The PDK used here is IHP SG13G2 with a modified .lib file: the timing, capacitance and power values were changed, while the .lef, .gds and wire RC files are unchanged. All results below are for the modified .lib, and differ from what the original PDK gives.

===== config.mk =====
export PLATFORM = ihp-sg13g2
export DESIGN_NAME = link_tx_flat
export DESIGN_NICKNAME = d
export VERILOG_FILES = /design/src/rtl/link_tx_if.sv /design/src/rtl/link_tx.sv /design/src/flat_wrapper.sv
export SDC_FILE = /design/constraint.sdc
export NUM_CORES = 1
export LEC_CHECK = 0
export BUFFER_PORTS_ARGS = -buffer_cell sg13g2_buf_2
export CAP_MARGIN = 0
export CORE_AREA = 18 18 153 189
export DETAILED_ROUTE_END_ITERATION = 6
export DIE_AREA = 0 0 171 207
export GPL_ROUTABILITY_DRIVEN = 0
export LIB_FILES = /design/modified/sg13g2_stdcell_typ_1p20V_25C.lib
export PLACE_DENSITY = 0.58
export SKIP_LAST_GASP = 1
export SLEW_MARGIN = 20
export SYNTH_ARGS = -nofsm -noshare
export SYNTH_HDL_FRONTEND = slang
export SYNTH_SLANG_ARGS = --single-unit
export TNS_END_PERCENT = 20

===== constraint.sdc =====
create_clock -name clk -period 1.4 [get_ports clk]
set_input_delay 0.21 -clock clk [delete_from_list [all_inputs] [get_ports clk]]
set_output_delay 0.21 -clock clk [all_outputs]
set_load 0.005 [all_outputs]

===== src/rtl/link_tx_if.sv =====
// Router output-link bundle: local show-ahead FIFO read side, link side, credit
// return and status. master = link_tx, slave = the surrounding router.
interface link_tx_if #(
    parameter int DATA_WIDTH = 64,
    parameter int CREDITS    = 8,
    parameter int CNT_WIDTH  = $clog2(CREDITS + 1)
);
    logic                  fifo_empty;
    logic [DATA_WIDTH-1:0] fifo_dout;
    logic                  fifo_pop;
    logic                  link_valid;
    logic [DATA_WIDTH-1:0] link_data;
    logic                  credit_in;
    logic [CNT_WIDTH-1:0]  credits;
    logic                  tx_active;
    logic                  framing_err;
    logic                  credit_err;

    modport master (
        input  fifo_empty, fifo_dout, credit_in,
        output fifo_pop, link_valid, link_data, credits, tx_active,
               framing_err, credit_err
    );

    modport slave (
        output fifo_empty, fifo_dout, credit_in,
        input  fifo_pop, link_valid, link_data, credits, tx_active,
               framing_err, credit_err
    );
endinterface


===== src/rtl/link_tx.sv =====
// Transmit side of a router output link: drains the local flit FIFO under
// credit-based flow control and checks HEAD/BODY/TAIL packet framing.
module link_tx #(
    parameter int DATA_WIDTH = 64,
    parameter int CREDITS    = 8,
    parameter int CNT_WIDTH  = $clog2(CREDITS + 1)
) (
    input  logic      clk,
    input  logic      reset_n,
    link_tx_if.master bus
);
    typedef enum logic [0:0] {
        IDLE   = 1'b0,
        PACKET = 1'b1
    } state_e;

    localparam logic [1:0] T_BODY      = 2'b00;
    localparam logic [1:0] T_HEAD      = 2'b01;
    localparam logic [1:0] T_TAIL      = 2'b10;
    localparam logic [CNT_WIDTH-1:0] CNT_MAX  = CNT_WIDTH'(CREDITS);
    localparam logic [CNT_WIDTH-1:0] CNT_ONE  = CNT_WIDTH'(1);
    localparam logic [CNT_WIDTH-1:0] CNT_ZERO = CNT_WIDTH'(0);

    logic                  send_s;
    logic [1:0]            flit_type_s;
    state_e                state_q, state_d;
    logic [CNT_WIDTH-1:0]  credits_q, credits_d;
    logic                  link_valid_q, link_valid_d;
    logic [DATA_WIDTH-1:0] link_data_q, link_data_d;
    logic                  framing_err_q, framing_err_d;
    logic                  credit_err_q, credit_err_d;

    // A credit returned this cycle only becomes usable next cycle.
    assign send_s      = reset_n & ~bus.fifo_empty & (credits_q != CNT_ZERO);
    assign flit_type_s = bus.fifo_dout[DATA_WIDTH-1 -: 2];

    // Link register and credit counter next-state.
    always_comb begin
        link_valid_d = send_s;
        link_data_d  = link_data_q;
        credits_d    = credits_q;
        credit_err_d = credit_err_q;
        if (send_s) begin
            link_data_d = bus.fifo_dout;
        end else begin
            link_data_d = link_data_q;
        end
        case ({send_s, bus.credit_in})
            2'b10: credits_d = credits_q - CNT_ONE;
            2'b01: begin
                if (credits_q == CNT_MAX) begin
                    credit_err_d = 1'b1;
                end else begin
                    credits_d = credits_q + CNT_ONE;
                end
            end
            default: credits_d = credits_q;
        endcase
    end

    // Framing FSM: advances only on flits actually popped.
    always_comb begin
        state_d       = state_q;
        framing_err_d = framing_err_q;
        if (send_s) begin
            case (state_q)
                IDLE: begin
                    case (flit_type_s)
                        T_HEAD:  state_d = PACKET;
                        T_BODY,
                        T_TAIL:  framing_err_d = 1'b1;
                        default: state_d = IDLE;
                    endcase
                end
                PACKET: begin
                    case (flit_type_s)
                        T_BODY:  state_d = PACKET;
                        T_TAIL:  state_d = IDLE;
                        T_HEAD:  framing_err_d = 1'b1;
                        default: begin
                            framing_err_d = 1'b1;
                            state_d       = IDLE;
                        end
                    endcase
                end
                default: state_d = IDLE;
            endcase
        end else begin
            state_d = state_q;
        end
    end

    // State registers with synchronous active-low reset.
    always_ff @(posedge clk) begin
        if (!reset_n) begin
            state_q       <= IDLE;
            credits_q     <= CNT_MAX;
            link_valid_q  <= 1'b0;
            link_data_q   <= {DATA_WIDTH{1'b0}};
            framing_err_q <= 1'b0;
            credit_err_q  <= 1'b0;
        end else begin
            state_q       <= state_d;
            credits_q     <= credits_d;
            link_valid_q  <= link_valid_d;
            link_data_q   <= link_data_d;
            framing_err_q <= framing_err_d;
            credit_err_q  <= credit_err_d;
        end
    end

    assign bus.fifo_pop    = send_s;
    assign bus.link_valid  = link_valid_q;
    assign bus.link_data   = link_data_q;
    assign bus.credits     = credits_q;
    assign bus.tx_active   = (state_q == PACKET);
    assign bus.framing_err = framing_err_q;
    assign bus.credit_err  = credit_err_q;
endmodule

===== src/flat_wrapper.sv =====
// flat-port wrapper written by rule: the top's interface ports become plain ports
module link_tx_flat 
#(
    parameter int DATA_WIDTH = 64,
    parameter int CREDITS    = 8,
    parameter int CNT_WIDTH  = $clog2(CREDITS + 1)
)
  (clk, reset_n, bus_fifo_empty, bus_fifo_dout, bus_credit_in, bus_fifo_pop, bus_link_valid, bus_link_data, bus_credits, bus_tx_active, bus_framing_err, bus_credit_err);
  link_tx_if #(.DATA_WIDTH(DATA_WIDTH), .CREDITS(CREDITS), .CNT_WIDTH(CNT_WIDTH)) bus_i ();
  input  logic clk;
  input  logic reset_n;
  input wire logic [$bits(bus_i.fifo_empty)-1:0] bus_fifo_empty;
  input wire logic [$bits(bus_i.fifo_dout)-1:0] bus_fifo_dout;
  input wire logic [$bits(bus_i.credit_in)-1:0] bus_credit_in;
  output wire logic [$bits(bus_i.fifo_pop)-1:0] bus_fifo_pop;
  output wire logic [$bits(bus_i.link_valid)-1:0] bus_link_valid;
  output wire logic [$bits(bus_i.link_data)-1:0] bus_link_data;
  output wire logic [$bits(bus_i.credits)-1:0] bus_credits;
  output wire logic [$bits(bus_i.tx_active)-1:0] bus_tx_active;
  output wire logic [$bits(bus_i.framing_err)-1:0] bus_framing_err;
  output wire logic [$bits(bus_i.credit_err)-1:0] bus_credit_err;
  assign bus_i.fifo_empty = bus_fifo_empty;
  assign bus_i.fifo_dout = bus_fifo_dout;
  assign bus_i.credit_in = bus_credit_in;
  assign bus_fifo_pop = bus_i.fifo_pop;
  assign bus_link_valid = bus_i.link_valid;
  assign bus_link_data = bus_i.link_data;
  assign bus_credits = bus_i.credits;
  assign bus_tx_active = bus_i.tx_active;
  assign bus_framing_err = bus_i.framing_err;
  assign bus_credit_err = bus_i.credit_err;
  link_tx #(.DATA_WIDTH(DATA_WIDTH), .CREDITS(CREDITS), .CNT_WIDTH(CNT_WIDTH)) u_core (.clk(clk), .reset_n(reset_n), .bus(bus_i));
endmodule

===== ihp-sg13g2_excerpts/config.mk =====
# From ihp-sg13g2/config.mk (excerpt)
# A value set with ?= is a default, which the design's own settings replace.
export DONT_USE_CELLS += \
sg13g2_lgcp_1 \
sg13g2_sighold \
sg13g2_slgcp_1 \
sg13g2_dfrbp_2
export CORE_MARGIN ?= 17.5
export PLACE_DENSITY ?= 0.65
export MIN_ROUTING_LAYER    ?= Metal2
export MAX_ROUTING_LAYER    ?= Metal5

===== ihp-sg13g2_excerpts/tech.lef =====
# From ihp-sg13g2/lef/sg13g2_tech.lef (excerpt)
LAYER Metal2
  TYPE ROUTING ;
  DIRECTION VERTICAL ;
  PITCH 0.48 ;
  WIDTH 0.20 ;
END Metal2
LAYER Metal3
  TYPE ROUTING ;
  DIRECTION HORIZONTAL ;
  PITCH 0.42 ;
  WIDTH 0.20 ;
END Metal3
LAYER Metal4
  TYPE ROUTING ;
  DIRECTION VERTICAL ;
  PITCH 0.48 ;
  WIDTH 0.20 ;
END Metal4
LAYER Metal5
  TYPE ROUTING ;
  DIRECTION HORIZONTAL ;
  PITCH 0.42 ;
  WIDTH 0.20 ;
END Metal5
# From ihp-sg13g2/lef/sg13g2_stdcell.lef (excerpt)
SITE CoreSite
  CLASS CORE ;
  SIZE 0.48 BY 3.78 ;
END CoreSite

===== ihp-sg13g2_excerpts/setRC.tcl =====
# From ihp-sg13g2/setRC.tcl (excerpt)
# kohm/um and pF/um, for estimates until the routed wires are extracted.
set_layer_rc -layer Metal2 -resistance 2.53519E-03 -capacitance 1.69121E-04
set_layer_rc -layer Metal3 -resistance 1.54329E-03 -capacitance 1.82832E-04
set_layer_rc -layer Metal4 -resistance 6.31424E-04 -capacitance 1.66454E-04
set_layer_rc -layer Metal5 -resistance 6.84051E-04 -capacitance 8.57431E-05
set_wire_rc -signal -resistance 2.07259E-03 -capacitance 1.73072E-04
set_wire_rc -clock -resistance 2.48603E-03 -capacitance 1.44812E-04

===== ihp-sg13g2_excerpts/modified/cells.lib =====
/* Modified .lib (not the original IHP SG13G2 values) */
/* Excerpt of the modified library that the flow read. Cells: for some kinds of gate, the type with
   the most total area after synthesis of run 1. It also covers part of the worst setup path after
   layout of run 1. Some of that path's arcs have their delay table, with only the index points near
   the path's slews and loads. Further tables are examples, with their first few index points only.
   Other cells, attributes and tables are omitted. */
/* /design/modified/sg13g2_stdcell_typ_1p20V_25C.lib (modified) */
library (sg13g2_stdcell_typ_1p20V_25C) {
  delay_model : table_lookup;
  capacitive_load_unit (1,pf);
  leakage_power_unit : "1pW";
  time_unit : "1ns";
  voltage_unit : "1V";
  input_threshold_pct_fall : 50;
  input_threshold_pct_rise : 50;
  nom_voltage : 1.2;
  output_threshold_pct_fall : 50;
  output_threshold_pct_rise : 50;
  slew_lower_threshold_pct_fall : 20;
  slew_lower_threshold_pct_rise : 20;
  slew_upper_threshold_pct_fall : 80;
  slew_upper_threshold_pct_rise : 80;
  power_lut_template (POWER_7x7ds1) {
    variable_1 : input_transition_time;
    variable_2 : total_output_net_capacitance;
  }
  lu_table_template (TIMING_DELAY_7x7ds1) {
    variable_1 : input_net_transition;
    variable_2 : total_output_net_capacitance;
  }
  power_lut_template (passive_POWER_7x1ds1) {
    variable_1 : input_transition_time;
  }
  cell (sg13g2_a21oi_1) {
    area : 9.072;
    cell_leakage_power : 87.0025;
    pin (Y) {
      direction : "output";
      function : "!((A1*A2)+B1)";
      timing () {
        related_pin : "A1";
        timing_sense : negative_unate;
        timing_type : combinational;
        cell_rise (TIMING_DELAY_7x7ds1) {
          index_1 ("0.0186, 0.0966");
          index_2 ("0.001, 0.0234, 0.039");
          values ( \
            "0.0591069, 0.225166, 0.338607", \
            "0.0915362, 0.266064, 0.38004" \
          );
        }
      }
    }
    pin (A1) {
      direction : "input";
      capacitance : 0.00325503;
    }
    pin (A2) {
      direction : "input";
      capacitance : 0.00329345;
    }
    pin (B1) {
      direction : "input";
      capacitance : 0.00310855;
    }
  }
  cell (sg13g2_and3_1) {
    area : 12.7008;
    cell_leakage_power : 76.2642;
    pin (X) {
      direction : "output";
      function : "(A*B*C)";
      timing () {
        related_pin : "A";
        timing_sense : positive_unate;
        timing_type : combinational;
        cell_rise (TIMING_DELAY_7x7ds1) {
          index_1 ("0.0186, 0.0966, 0.174");
          index_2 ("0.001, 0.0234, 0.039");
          values ( \
            "0.119568, 0.220126, 0.278596", \
            "0.161861, 0.263098, 0.321952", \
            "0.192649, 0.295928, 0.354811" \
          );
        }
      }
    }
    pin (A) {
      direction : "input";
      capacitance : 0.00256108;
    }
    pin (B) {
      direction : "input";
      capacitance : 0.00253955;
    }
    pin (C) {
      direction : "input";
      capacitance : 0.0025477;
    }
  }
  cell (sg13g2_buf_1) {
    area : 7.2576;
    pin (X) {
      direction : "output";
      function : "A";
      timing () {
        related_pin : "A";
        timing_sense : positive_unate;
        timing_type : combinational;
        cell_fall (TIMING_DELAY_7x7ds1) {
          index_1 ("0.0186, 0.0966, 0.174");
          index_2 ("0.001, 0.0234");
          values ( \
            "0.0511174, 0.104654", \
            "0.0829169, 0.137872", \
            "0.102258, 0.15856" \
          );
        }
      }
    }
    pin (A) {
      direction : "input";
      capacitance : 0.00323665;
    }
  }
  cell (sg13g2_buf_2) {
    area : 9.072;
    pin (X) {
      direction : "output";
      function : "A";
      timing () {
        related_pin : "A";
        timing_sense : positive_unate;
        timing_type : combinational;
        cell_fall (TIMING_DELAY_7x7ds1) {
          index_1 ("0.0186, 0.0966");
          index_2 ("0.001, 0.0468");
          values ( \
            "0.0592163, 0.118891", \
            "0.0944088, 0.155345" \
          );
        }
      }
    }
    pin (A) {
      direction : "input";
      capacitance : 0.00374554;
    }
  }
  cell (sg13g2_buf_4) {
    area : 14.5152;
    pin (X) {
      direction : "output";
      function : "A";
      timing () {
        related_pin : "A";
        timing_sense : positive_unate;
        timing_type : combinational;
        cell_fall (TIMING_DELAY_7x7ds1) {
          index_1 ("0.0186, 0.0966, 0.174");
          index_2 ("0.001, 0.0936, 0.156");
          values ( \
            "0.0605713, 0.122847, 0.157197", \
            "0.0968497, 0.160103, 0.194606", \
            "0.120789, 0.186066, 0.220538" \
          );
        }
      }
    }
    pin (A) {
      direction : "input";
      capacitance : 0.00529407;
    }
  }
  cell (sg13g2_buf_8) {
    area : 23.5872;
    cell_leakage_power : 443.322;
    pin (X) {
      direction : "output";
      function : "A";
    }
    pin (A) {
      direction : "input";
      capacitance : 0.0122491;
    }
  }
  cell (sg13g2_dfrbpq_1) {
    area : 48.9888;
    cell_leakage_power : 326.73;
    pin (Q) {
      direction : "output";
      function : "IQ";
      timing () {
        related_pin : "CLK";
        timing_sense : non_unate;
        timing_type : rising_edge;
        cell_fall (TIMING_DELAY_7x7ds1) {
          index_1 ("0.0186, 0.0966");
          index_2 ("0.001, 0.0234");
          values ( \
            "0.195942, 0.26558", \
            "0.243705, 0.313503" \
          );
        }
      }
    }
    pin (CLK) {
      direction : "input";
      capacitance : 0.0026312;
      internal_power () {
        rise_power (passive_POWER_7x1ds1) {
          index_1 ("0.0186, 0.0966");
          values ( \
            "0.0152446, 0.0147115" \
          );
        }
      }
    }
    pin (D) {
      direction : "input";
      capacitance : 0.00134864;
    }
    pin (RESET_B) {
      direction : "input";
      capacitance : 0.00483233;
    }
    ff (IQ,IQN) {
      clear : "RESET_B'";
      clocked_on : "CLK";
      next_state : "D";
    }
  }
  cell (sg13g2_inv_1) {
    area : 5.4432;
    cell_leakage_power : 50.4026;
    pin (Y) {
      direction : "output";
      function : "!(A)";
      timing () {
        related_pin : "A";
        timing_sense : negative_unate;
        timing_type : combinational;
        cell_rise (TIMING_DELAY_7x7ds1) {
          index_1 ("0.0186, 0.0966");
          index_2 ("0.001, 0.0234");
          values ( \
            "0.0267341, 0.110366", \
            "0.0517834, 0.165593" \
          );
        }
      }
    }
    pin (A) {
      direction : "input";
      capacitance : 0.00295347;
    }
  }
  cell (sg13g2_nand2_1) {
    area : 7.2576;
    cell_leakage_power : 43.8726;
    pin (Y) {
      direction : "output";
      function : "!(A*B)";
      timing () {
        related_pin : "A";
        timing_sense : negative_unate;
        timing_type : combinational;
        cell_rise (TIMING_DELAY_7x7ds1) {
          index_1 ("0.0186, 0.0966");
          index_2 ("0.001, 0.0234");
          values ( \
            "0.022718, 0.0868603", \
            "0.0437056, 0.129513" \
          );
        }
      }
      internal_power () {
        related_pin : "B";
        rise_power (POWER_7x7ds1) {
          index_1 ("0.0186, 0.0966, 0.174");
          index_2 ("0.001, 0.0234, 0.039");
          values ( \
            "0.00226342, 0.00243461, 0.00240597", \
            "0.00208641, 0.00227666, 0.00228269", \
            "0.0022214, 0.0022051, 0.00224816" \
          );
        }
      }
    }
    pin (A) {
      direction : "input";
      capacitance : 0.00378057;
    }
    pin (B) {
      direction : "input";
      capacitance : 0.00390134;
    }
  }
  cell (sg13g2_nor3_1) {
    area : 9.072;
    cell_leakage_power : 79.8706;
    pin (Y) {
      direction : "output";
      function : "!(A+B+C)";
    }
    pin (A) {
      direction : "input";
      capacitance : 0.00310131;
    }
    pin (B) {
      direction : "input";
      capacitance : 0.00311293;
    }
    pin (C) {
      direction : "input";
      capacitance : 0.00298572;
    }
  }
  cell (sg13g2_nor4_2) {
    area : 21.7728;
    pin (Y) {
      direction : "output";
      function : "!(A+B+C+D)";
      timing () {
        related_pin : "A";
        timing_sense : negative_unate;
        timing_type : combinational;
        cell_rise (TIMING_DELAY_7x7ds1) {
          index_1 ("0.0186, 0.0966");
          index_2 ("0.001, 0.0468, 0.078");
          values ( \
            "0.115652, 0.401559, 0.593314", \
            "0.142126, 0.428605, 0.621048" \
          );
        }
      }
    }
    pin (A) {
      direction : "input";
      capacitance : 0.00593165;
    }
    pin (B) {
      direction : "input";
      capacitance : 0.00588867;
    }
    pin (C) {
      direction : "input";
      capacitance : 0.00584222;
    }
    pin (D) {
      direction : "input";
      capacitance : 0.00569999;
    }
  }
  cell (sg13g2_o21ai_1) {
    area : 9.072;
    cell_leakage_power : 111.443;
    pin (Y) {
      direction : "output";
      function : "!((A1+A2)*B1)";
      timing () {
        related_pin : "A1";
        timing_sense : negative_unate;
        timing_type : combinational;
        cell_rise (TIMING_DELAY_7x7ds1) {
          index_1 ("0.0186, 0.0966, 0.174");
          index_2 ("0.001, 0.0234");
          values ( \
            "0.0634994, 0.212446", \
            "0.0905809, 0.24323", \
            "0.10819, 0.269577" \
          );
        }
      }
      internal_power () {
        related_pin : "B1";
        rise_power (POWER_7x7ds1) {
          index_1 ("0.0186, 0.0966");
          index_2 ("0.001, 0.0234");
          values ( \
            "0.00260647, 0.00339688", \
            "0.00237043, 0.00303362" \
          );
        }
      }
    }
    pin (A1) {
      direction : "input";
      capacitance : 0.00374242;
    }
    pin (A2) {
      direction : "input";
      capacitance : 0.00370807;
    }
    pin (B1) {
      direction : "input";
      capacitance : 0.00356269;
    }
  }
  cell (sg13g2_or3_1) {
    area : 12.7008;
    cell_leakage_power : 102.415;
    pin (X) {
      direction : "output";
      function : "(A+B+C)";
      timing () {
        related_pin : "A";
        timing_sense : positive_unate;
        timing_type : combinational;
        cell_rise (TIMING_DELAY_7x7ds1) {
          index_1 ("0.0186, 0.0966");
          index_2 ("0.001, 0.0234");
          values ( \
            "0.0826322, 0.169212", \
            "0.134966, 0.222051" \
          );
        }
      }
    }
    pin (A) {
      direction : "input";
      capacitance : 0.00306119;
    }
    pin (B) {
      direction : "input";
      capacitance : 0.0029826;
    }
    pin (C) {
      direction : "input";
      capacitance : 0.00283563;
    }
  }
  cell (sg13g2_tiehi) {
    area : 7.2576;
    cell_leakage_power : 44.7109;
    pin (L_HI) {
      direction : "output";
      function : "1";
    }
  }
  cell (sg13g2_xnor2_1) {
    area : 14.5152;
    cell_leakage_power : 192.819;
    pin (Y) {
      direction : "output";
      function : "!(A^B)";
      timing () {
        related_pin : "A";
        timing_sense : non_unate;
        timing_type : combinational;
        cell_rise (TIMING_DELAY_7x7ds1) {
          index_1 ("0.0186, 0.0966, 0.174");
          index_2 ("0.001, 0.0234, 0.039");
          values ( \
            "0.0511323, 0.17523, 0.259766", \
            "0.0770215, 0.205468, 0.290346", \
            "0.0931044, 0.231585, 0.317196" \
          );
        }
      }
    }
    pin (A) {
      direction : "input";
      capacitance : 0.0053407;
    }
    pin (B) {
      direction : "input";
      capacitance : 0.00483389;
    }
  }
}

# results with the modified .lib
* After elaboration in Yosys (flattened, before gate mapping) *
Index checks and enable logic that the tools add are counted.

word-level totals
  bits in registers = 72
  logic and storage cells = 36
  output and inout port bits = 73
  input port bits = 68

cells by class
  mux-type cells = 8
  reductions and logical operators = 8
  eq/ne operators = 8
  add/subtract/negate cells = 2
  bitwise operators = 4

operators by type and width
  operator                                             number
  case mux 4 bit (2 select lines)                      1
  inequality test 2 bit, second input constant         3
  adder 4 x 1 -> 4 bit, second input constant          1
  equality test 2 x 1 -> 1 bit, second input constant  2
  equality test 2 bit, second input constant           2
  equality test 4 bit, second input constant           1
  two-way mux 1 bit                                    4
  two-way mux 4 bit                                    1
  case mux 1 bit (2 select lines)                      2
  AND reduction 2 bit                                  2
  nonzero test 4 bit                                   1
  OR reduction 2 bit                                   2
  subtractor 4 x 1 -> 4 bit, second input constant     1
  AND reduction 3 bit                                  1
  AND 1 bit                                            2
  logical NOT 2 bit                                    1
  NOT 1 bit                                            2
  nonzero test 2 bit                                   1

* Longest topological paths before layout *
Gate-level depths: netlist of run 1.

  depth in word-level cells = 6
  gate-level depth with buffers = 6
  mapped depth without buffers = 4

* Worst setup path before layout of run 1 *
OpenSTA, ideal clock, no wires.

  kind = register to register
  from = reg u_core.credits_q[0], in the netlist u_core.bus.credits[0]
  to = reg u_core.link_data_q[0], in the netlist u_core.bus.link_data[0]
  cell stages (with the launch flop) = 6
  required time = 1.245 ns
  arrival time = 0.989 ns
  clock period less this slack = 1.144 ns
  slack = 0.256 ns
  path buffers = 2
  library setup time = 0.155 ns
  path through = dfrbpq_1 > nor4_2 > nor3_2 > buf_4 > buf_4 > o21ai_1

between the ends
  longest elaborated chain between the ends = 2

ends and longest elaborated chain
  element                   RTL line        source
  start: declaration        link_tx.sv:27   logic [CNT_WIDTH-1:0] credits_q, credits_d;
  start signal: assignment  link_tx.sv:104  credits_q <= credits_d;
  nonzero test 4 bit        link_tx.sv:34   assign send_s = reset_n & ~bus.fifo_empty & (credits_q != CNT_ZERO);
  AND 1 bit                 link_tx.sv:34
  end signal: assignment    link_tx.sv:99   link_data_q <= {DATA_WIDTH{1'b0}};
  end signal: assignment    link_tx.sv:106  link_data_q <= link_data_d;
  end: declaration          link_tx.sv:29   logic [DATA_WIDTH-1:0] link_data_q, link_data_d;

No other way between the ends.
A chain may end at the register's enable or synchronous reset.

* Worst setup path after layout of run 1 *
  from = reg u_core.credits_q[3], in the netlist u_core.bus.credits[3]
  to = out bus_fifo_pop

between the ends
  longest elaborated chain between the ends = 2

ends and longest elaborated chain
  element             RTL line            source
  nonzero test 4 bit  link_tx.sv:34
  AND 1 bit           link_tx.sv:34
  end: declaration    flat_wrapper.sv:15  output wire logic [$bits(bus_i.fifo_pop)-1:0] bus_fifo_pop;

No other way between the ends.

* Use of the excerpt's cells after synthesis of run 1 *
cells by type
  cell type         number  total area (µm²)
  dfrbpq_1          72      3,527.2
  nand2_1           127     921.7
  o21ai_1           65      589.7
  buf_8             5       117.9
  buf_4             7       101.6
  buf_1             8       58.1
  a21oi_1           6       54.4
  and3_1            3       38.1
  or3_1             3       38.1
  nor3_1            3       27.2
  nor4_2            1       21.8
  inv_1             3       16.3
  xnor2_1           1       14.5
  buf_2             1       9.1
  tiehi             1       7.3
  other types (12)  20      214.1
  all cells         326     5,757.1

* Cell delays on the worst setup path of the routed design of run 1 *
Extracted parasitics: loads include the wires, and delays are computed at the effective capacitance, not at the whole load.

start of the path
  kind = register to output
  clock arrival at the launching flip-flop = 0.3340 ns

arcs
  cell type  arc       transitions   wire delay to the input (ns)  input transition (ns)  load capacitance (pF)  cell delay (ns)
  dfrbpq_1   CLK -> Q  rise -> fall  0.0000                        0.0298                 0.0132                 0.2406
  nor4_2     A -> Y    fall -> rise  0.0001                        0.0617                 0.0130                 0.2053
  nor3_2     C -> Y    rise -> fall  0.0001                        0.1738                 0.0135                 0.0853
  buf_4      A -> X    fall -> fall  0.0001                        0.0576                 0.0117                 0.0859
  buf_1      A -> X    fall -> fall  0.0002                        0.0243                 0.0160                 0.0892
  buf_2      A -> X    fall -> fall  0.0002                        0.0560                 0.0097                 0.0875

end of the path
  arrival time = 1.1287 ns
  required time = 1.1900 ns
  slack = 0.0613 ns

# results with the modified .lib
==> results of run 1 <==
==> kinds of logic (layout without fill, tap and decap cells) <==
group / count (synthesis) / after routing / share of synthesized area
AOI/OAI and AO/OA: 74 / 74 / 0.119
xor gates and xnor gates: 1 / 1 / 0.00252
buffers and inverters: 25 / 222 / 0.0539
and+or+nand+nor: 153 / 153 / 0.211
other: 1 / 72 / 0.00126
DFF: 72 / 72 / 0.613
==> cell type report <==
class	instances	area [um^2]
fillers	1503	14400
flip-flops and latches	72	3530
multi-input cells	228	1910
repair buffers	193	1710
clock buffers	17	749
tie cells	72	523
clock inverters	8	43.5
inverters	4	23.6
==> path summary, 6_finish.rpt <==
kind                       startpoint                        to  slack [ns]  depth (start not counted)
max             u_core.bus.credits[3]              bus_fifo_pop        0.06                          5
min                 bus_fifo_dout[49]  u_core.bus.link_data[49]        0.04                          3
max reg2reg     u_core.bus.credits[0]  u_core.bus.link_data[11]        0.07                          8
min reg2reg  u_core.bus.link_data[54]  u_core.bus.link_data[54]        0.36                          2
==> cell usage after synthesis (2+ instances only) <==
master	number	area, um^2
o21ai_1	65	590
a21oi_1	6	54.4
or3_1	3	38.1
nand2b_1	3	27.2
nor2_1	3	21.8
inv_1	3	16.3
nor3_1	3	27.2
buf_1	8	58.1
buf_4	7	102
buf_8	5	118
and4_1	2	29.0
and3_1	3	38.1
nor4_1	2	21.8
a21o_1	2	25.4
nand3_1	2	18.1
nand2_1	127	922
dfrbpq_1	72	3530
==> where the power goes <==
part           switching [mW]  internal (mW)
Sequential             0.0734           4.16
Clock                   0.841           3.16
Combinational           0.292          0.421
==> metrics by stage <==
stage,instance area [um^2],std cells
after floorplan,6270,397
after global placement,7670,567
after detailed placement,7670,567
after CTS,8480,594
after global routing,8480,594
final,8480,594
==> metal layers <==
metal	global-route usage	part of all wire
Metal3	0.0825	0.44
Metal4	0	0.0037
Metal5	0	0
Metal2	0.134	0.56
==> flip-flops by register name (all words and copies together), names as in the netlist <==
signal                  cells
u_core.bus.tx_active        1
u_core.bus.link_data       64
u_core.bus.link_valid       1
u_core.bus.credits          4
u_core.bus.framing_err      1
u_core.bus.credit_err       1
==> worst reg2reg max path, delay by kind of cell (launching register included) <==
| family | cells | stage delay, ns |
|---|---|---|
| AND/OR/NAND/NOR | 3 | 0.29 |
| buffers and inverters | 4 | 0.59 |
| flip-flops | 1 | 0.26 |
| AO/OA/AOI/OAI | 1 | 0.04 |
==> what timing repair did <==
item | 4_1_cts | 5_1_grt
setup buffers | 2 | 0
setup endpoints to repair | 1 | 16
gates resized for setup | 0 | 2
pin swaps | 1 | 0
==> impl_metrics.py, run 1 <==
metrics = {
    "finish": {
        "layout_common_cells": "144 x buf_2, 127 x nand2_1, 72 x dfrbpq_1, 72 x tiehi, 65 x o21ai_1",
        "final_common_cell": "buf_2",
        "utilization": 0.371,
        "nets": 656,
        "syn_to_final_growth_pct": 47.4,
        "antenna_cells": 0,
        "drive_gt1_frac": 0.286,
    },
    "global_route": {
        "first_global_vias": 3023,
        "track_usage": 0.0528,
        "grt_pass1_wl_um": 20500,
        "overflow": 0,
        "grt_max_degree": 17,
        "antenna_found_initial": 0,
    },
    "power": {
        "finalPower_mw": 8.96,
        "p_per_area_nw_per_um2": 1060,
        "peakVddDrop_mv": 12.8,
        "p_leak_nw": 712,
    },
    "floorplan": {
        "rows": 45,
        "core_um2": 22900,
        "initial_core_util": 0.252,
        "die-height_um": 207,
        "die_w_um": 171,
        "io_pins": 141,
        "dieArea_um2": 35400,
        "taps": 0,
    },
    "setup_path": {
        "critPathCaptureType": "output pin",
        "crit_path_top_delay_cell": "dfrbpq_1",
        "crit_chain": "nor4_2 > nor3_2 > buf_4 > buf_1 > buf_2",
        "cpPeakStageDelay_ns": 0.24,
        "worstPathArrival_ns": 1.13,
        "startpoint_type": "register",
        "critPathBufInv": 3,
        "path_class": "reg -> out",
        "crit_family": "simple AND/OR/NAND/NOR gates",
        "cp.required_ns": 1.19,
        "path_max_fanout": 3,
    },
    "synth": {
        "yosysWarningCount": 1,
        "syn_inst": 326,
        "ys_seq_area_frac": 0.613,
        "synth-seq-cells": 72,
        "ys.flop_type": "dfrbpq_1",
        "synth_area_per_cell_um2": 17.7,
        "yosysUniqueCellTypes": 27,
        "syn_area_um2": 5760,
    },
    "sta": {
        "whs_ns": 0.0365,
        "timing.final.crit_period_ns": 1.34,
        "worst_pin_slew_ns": 0.224,
        "tns_ns": 0,
        "hold_violations": 0,
        "setup_viol": 0,
        "drv_fanout": 1,
        "max_freq_mhz": 747,
        "drv_slew": 0,
        "worst_clock_skew_ns": 0.00424,
        "worst_slack_ns": 0.0613,
        "rsz0062_at_grt": "yes",
        "relSlewSlack": 0.911,
        "min_period_over_period": 0.956,
    },
    "clock_tree": {
        "cts_tree": "done",
        "cts_root_buf": "buf_8",
        "clkSinkCount": 72,
        "ctsHoldBuffers": 0,
        "path_clk_slew_ns": 0.03,
        "cts_buffers": 17,
        "clk_latency_ns": 0.34,
        "ctsLongestPathBuffers": 2,
        "htree_levels": 4,
    },
    "drt": {
        "final_antenna_net_count": 0,
        "vias": 2789,
        "metal3_wirelength_um": 5940,
        "drt_drc_violations_left": 0,
        "metal4_wirelength_um": 50,
        "wl_metal2_um": 7640,
        "wl_per_cell_um": 22.9,
        "drt_wl_total_um": 13600,
        "via_per_inst": 4.70,
        "drt_first_pass_iters": 4,
        "drt-initial-drc-count": 85,
    },
    "placement": {
        "hpwl_um": 11400,
        "dp_slack_ns": 0.160,
        "place.port_buffers": 140,
    },
    "min_path": {
        "hold_path.class": "in -> reg",
    },
    "run": {
        "maxCapViolCount": 0,
    },
    "outcome": {
        "violations": "fanout limit",
        "status": "finished, violations left",
    },
}
Note: power is estimated with default switching activity, not from simulation.
==> run 2, diff against run 1 <==
- CORE_AREA: 18 18 153 189 -> 18 18 141 175
- DIE_AREA: 0 0 171 207 -> 0 0 159 193
- PLACE_DENSITY: 0.58 -> 0.66
- RECOVER_POWER: not set -> 50
# results with the modified .lib
==> run 2 against run 1 <==
Compared with the run above: the flow still finishes with violations (fanout limit); via count is 0.72% higher; clock skew hardly changed; sequential power about the same; worst setup slack gained 0.042 ns; first-iteration DRC count rose by 14%; global-route usage rose by 0.64 points; critical endpoint unchanged; largest cell class unchanged; highest routed layer unchanged.
==> impl_metrics.py, run 2 (synthesized netlist as in run 1, its figures left out) <==
metrics = {
    "clock_tree": {
        "htree_levels": 4,
        "ctsHoldBuffers": 0,
        "cts_root_buf": "buf_8",
        "cts_tree": "done",
        "path_clk_slew_ns": 0.03,
        "clkSinkCount": 72,
        "cts_buffers": 17,
        "ctsLongestPathBuffers": 2,
        "clk_latency_ns": 0.34,
    },
    "finish": {
        "syn_to_final_growth_pct": 45.3,
        "layout_common_cells": "127 x nand2_1, 104 x buf_2, 79 x buf_1, 72 x tiehi, 70 x dfrbpq_1",
        "largest_reg_flops": 64,
        "utilization": 0.441,
        "nets": 650,
        "layout.cells.non_filler": 588,
        "antenna_cells": 0,
        "final_common_cell": "nand2_1",
        "drive_gt1_frac": 0.221,
    },
    "floorplan": {
        "die_w_um": 159,
        "rows": 41,
        "io_pins": 141,
        "taps": 0,
        "core_um2": 19000,
        "initial_core_util": 0.303,
        "die-height_um": 193,
        "dieArea_um2": 30700,
    },
    "global_route": {
        "overflow": 0,
        "grt_max_degree": 17,
        "grt_pass1_wl_um": 20200,
        "antenna_found_initial": 0,
        "first_global_vias": 3014,
        "track_usage": 0.0592,
    },
    "run": {
        "maxCapViolCount": 0,
    },
    "sta": {
        "worst_clock_skew_ns": 0.00409,
        "max_freq_mhz": 771,
        "relSlewSlack": 0.911,
        "setup_viol": 0,
        "drv_fanout": 1,
        "worst_pin_slew_ns": 0.222,
        "rsz0062_at_grt": "no",
        "hold_violations": 0,
        "tns_ns": 0,
        "min_period_over_period": 0.926,
        "drv_slew": 0,
        "timing.final.crit_period_ns": 1.30,
        "worst_slack_ns": 0.103,
    },
    "drt": {
        "drt-initial-drc-count": 97,
        "wl_per_cell_um": 22.0,
        "drt_first_pass_iters": 4,
        "vias": 2809,
        "wl_metal2_um": 7010,
        "metal3_wirelength_um": 5810,
        "drt_drc_violations_left": 0,
        "drt_wl_total_um": 12900,
        "final_antenna_net_count": 0,
        "metal4_wirelength_um": 94,
        "via_per_inst": 4.78,
    },
    "placement": {
        "dp_slack_ns": 0.102,
        "dp_cells": 560,
        "place.port_buffers": 140,
        "hpwl_um": 10700,
    },
    "setup_path": {
        "cp.required_ns": 1.19,
        "critPathCaptureType": "output pin",
        "startpoint_type": "register",
        "reg2reg_depth": 7,
        "path_max_fanout": 5,
        "worstPathArrival_ns": 1.09,
        "path_class": "reg -> out",
    },
    "min_path": {
        "hold_depth": 3,
        "hold_path.class": "in -> reg",
    },
    "outcome": {
        "violations": "fanout limit",
        "status": "finished, violations left",
    },
    "power": {
        "p_per_area_nw_per_um2": 1060,
        "peakVddDrop_mv": 12.3,
        "p_leak_nw": 533,
        "finalPower_mw": 8.88,
    },
}
-- run 2: cell count changes in the layout (fill, tap and decap cells not counted), sizes merged --
| cell | change |
|---|---|
| buf | -6 |
-- run 2: routing by layer --
metal | GRT usage | part of all wire | vias to the layer above
Metal4 | 0 | 0.0073 | 0
Metal1 | - | - | 1585
Metal3 | 0.0953 | 0.45 | 22
Metal2 | 0.149 | 0.54 | 1202
Metal5 | 0 | 0 | -
-- run 2: layout make-up --
cell class / count / area (um^2)
inverters: 4 / 23.6
clock inverters: 8 / 43.5
flip-flops and latches: 72 / 3530
fillers: 1183 / 10600
repair buffers: 187 / 1580
tie cells: 72 / 523
clock buffers: 17 / 749
multi-input cells: 228 / 1910
-- run 2: worst max-delay path, cell delays in order (launching register included) --
cell and delay, ns:
dfrbpq_2 0.24, nor4_2 0.20, nor3_2 0.07, buf_2 0.09, buf_4 0.08, buf_2 0.08
-- run 2: through the flow --
step | cell area [um^2] | hold WS, ns
finish | 8370 | 0.0388
global route | 8370 | 0.0149
CTS | 8430 | 0.0104
detailed placement | 7620 | 0.351
global placement | 7620 | 0.347
floorplan | 6270 | 0.279
-- run 2: power breakdown --
part | total, mW | switching, mW | internal (mW)
combinational | 0.664 | 0.286 | 0.378
sequential | 4.24 | 0.0739 | 4.17
clock | 3.98 | 0.814 | 3.16
total | 8.88 | 1.17 | 7.71
-- run 2: worst paths after layout --
kind / slack, ns / startpoint / to
worst max-delay path: 0.10 / u_core.bus.credits[1] / bus_fifo_pop
worst min-delay path: 0.04 / bus_fifo_dout[50] / u_core.bus.link_data[50]
worst max register to register: 0.13 / u_core.bus.credits[1] / u_core.bus.link_data[59]
worst min register to register: 0.36 / u_core.bus.link_data[57] / u_core.bus.link_data[57]
-- run 2: timing repair --
| item | 4_1_cts | 5_1_grt |
|---|---|---|
| setup endpoints to repair | 1 | 11 |
| setup buffers | 3 | 0 |
| resized for setup | 1 | 3 |
| endpoints found under the hold margin | 0 | 0 |
| pin swaps | 2 | 2 |
==> run 3, diff against run 2 <==
- CORE_AREA: 18 18 141 175 -> 18 18 116 144
- DIE_AREA: 0 0 159 193 -> 0 0 134 162
- PLACE_DENSITY: 0.66 -> 0.91
# results with the modified .lib
==> run 3 against run 2 <==
Compared with the run above: largest cell class unchanged; critical path type unchanged; worst hold slack lost 0.026 ns; cell count grew 6.0%; highest routed layer is now Metal5; first-iteration DRC count grew to 2.5 times the previous value; the flow still finishes with violations (fanout limit); register-to-register slack lost 0.03 ns.
==> impl_metrics.py, run 3 (synthesized netlist as in run 1, its figures left out) <==
metrics = {
    "min_path": {
        "hold_path.class": "in -> reg",
    },
    "drt": {
        "drt_drc_violations_left": 0,
        "vias": 3301,
        "drt_first_pass_iters": 4,
        "via_per_inst": 5.30,
        "wl_per_cell_um": 26.4,
        "drt_wl_total_um": 16500,
        "final_antenna_net_count": 0,
        "drt-initial-drc-count": 247,
    },
    "setup_path": {
        "cpPeakStageDelay_ns": 0.25,
        "critPathBufInv": 2,
        "r2r-end": "u_core.bus.link_data[1]",
        "startpoint": "u_core.bus.credits[2]",
        "path_max_fanout": 8,
        "crit_chain": "nor4_2 > nor3_2 > buf_2 > buf_2",
        "rr_startpoint": "u_core.bus.credits[2]",
        "crit_path_top_delay_cell": "dfrbpq_1",
        "ff2ff_setup_slack_ns": 0.10,
        "worstPathArrival_ns": 1.13,
        "cp-endpoint": "bus_fifo_pop",
        "reg2reg_depth": 7,
        "cp_common_cell": "buf_2",
        "crit_family": "simple AND/OR/NAND/NOR gates",
        "startpoint_type": "register",
        "worst-path-stages": 4,
        "critPathCaptureType": "output pin",
        "cp.required_ns": 1.19,
        "path_class": "reg -> out",
    },
    "power": {
        "peakVddDrop_mv": 13.5,
        "intPower_mw": 6.24,
        "p_switching_mw": 1.05,
        "p_seq_frac": 0.581,
        "p_leak_nw": 207,
        "p_clk_frac": 0.308,
        "swShare": 0.144,
        "p_comb_frac": 0.111,
        "p_per_area_nw_per_um2": 848,
    },
    "finish": {
        "syn_to_final_growth_pct": 49.5,
        "largest_reg_flops": 64,
        "nets": 685,
        "antenna_cells": 0,
        "layout_common_cells": "127 x nand2_1, 116 x buf_2, 72 x dfrbpq_1, 72 x tiehi, 66 x buf_1",
        "utilization": 0.708,
        "drive_gt1_frac": 0.218,
        "final_common_cell": "nand2_1",
    },
    "global_route": {
        "first_global_vias": 3325,
        "antenna_found_initial": 0,
        "grt_max_degree": 17,
        "grt_pass1_wl_um": 24700,
        "track_usage": 0.107,
        "overflow": 0,
    },
    "floorplan": {
        "die_w_um": 134,
        "rows": 33,
        "taps": 0,
        "dieArea_um2": 21700,
        "core_um2": 12200,
        "die-height_um": 162,
        "initial_core_util": 0.474,
        "io_pins": 141,
    },
    "clock_tree": {
        "path_clk_slew_ns": 0.03,
        "cts_buffers": 17,
        "clk_latency_ns": 0.38,
        "clkSinkCount": 72,
        "cts_root_buf": "buf_4",
        "htree_levels": 4,
        "ctsLongestPathBuffers": 2,
        "cts_tree": "done",
    },
    "sta": {
        "max_freq_mhz": 745,
        "setup_viol": 0,
        "worst_pin_slew_ns": 0.246,
        "rsz0062_at_grt": "yes",
        "worst_slack_ns": 0.0569,
        "min_period_over_period": 0.959,
        "timing.final.crit_period_ns": 1.34,
        "drv_fanout": 1,
        "hold_violations": 0,
        "relSlewSlack": 0.902,
        "drv_slew": 0,
        "worst_clock_skew_ns": 0.00509,
    },
    "placement": {
        "place.port_buffers": 140,
        "hpwl_um": 11000,
        "dp_slack_ns": 0.127,
    },
    "outcome": {
        "status": "finished, violations left",
        "violations": "fanout limit",
    },
    "run": {
        "maxCapViolCount": 0,
    },
}
run 3: power groups by stage:
stage	clock network, mW	logic, mW	registers, mW
2_1_floorplan	0	0.301	4.27
3_3_place_gp	0	0.663	4.26
3_5_place_dp	0	0.684	4.27
4_1_cts	2.25	0.807	4.23
5_1_grt	2.37	0.876	4.25
6_report	2.25	0.810	4.24
run 3: final cells by class:
| type | count | area [um^2] |
|---|---|---|
| clock buffers | 17 | 392 |
| clock inverters | 8 | 43.5 |
| fillers | 556 | 3550 |
| inverters | 4 | 23.6 |
| multi-input cells | 228 | 1910 |
| flip-flops and latches | 72 | 3530 |
| tie cells | 72 | 523 |
| repair buffers | 222 | 2180 |
run 3: worst reg2reg max path, stage by stage (launching register included):
cell,delay [ns]
dfrbpq_1,0.26
nor4_2,0.07
nor3_2,0.13
buf_1,0.17
buf_2,0.16
buf_1,0.17
nand2_1,0.11
o21ai_1,0.06
run 3: how the worst min path moves through the flow:
| stage | from | slack (ns) | cells after the start | end |
|---|---|---|---|---|
| global route | bus_fifo_dout[28] | 0.0001 | 3 | u_core.bus.link_data[28] |
| global placement | u_core.bus.link_data[47] | 0.34 | 2 | u_core.bus.link_data[47] |
| detailed placement | u_core.bus.link_data[60] | 0.35 | 2 | u_core.bus.link_data[60] |
| finish | bus_fifo_dout[13] | 0.01 | 3 | u_core.bus.link_data[13] |
| CTS | bus_fifo_dout[13] | 0.00009 | 3 | u_core.bus.link_data[13] |
| floorplan | bus_fifo_empty | 0.28 | 1 | u_core.bus.link_valid |
run 3: stage by stage:
stage	hold slack [ns]	area [um^2]	cells	total power [mW]	TNS [ns]
3_3_place_gp	0.345	7560	556	4.93	0
4_1_cts	0.0000947	8610	620	7.29	0
5_1_grt	0.000113	8610	623	7.49	-0.0464
6_report	0.0127	8610	623	7.30	0
2_1_floorplan	0.279	6270	397	4.57	0
3_5_place_dp	0.349	7560	556	4.96	0
run 3: repair_timing:
item                       4_1_cts  5_1_grt
hold endpoints to repair        37        3
hold buffers                    37        3
setup endpoints to repair        1       10
setup buffers                    2        0
pin swaps                        2        0
resized for setup                0        2
run 3: per-layer routing:
| metal | wire, um | track usage | up-vias | share of wire |
|---|---|---|---|---|
| Metal2 | 9250 | 0.294 | 1492 | 0.56 |
| Metal1 | - | - | 1653 | - |
| Metal4 | 1080 | 0.0147 | 2 | 0.065 |
| Metal5 | 6 | 0 | - | 0.00036 |
| Metal3 | 6120 | 0.138 | 154 | 0.37 |
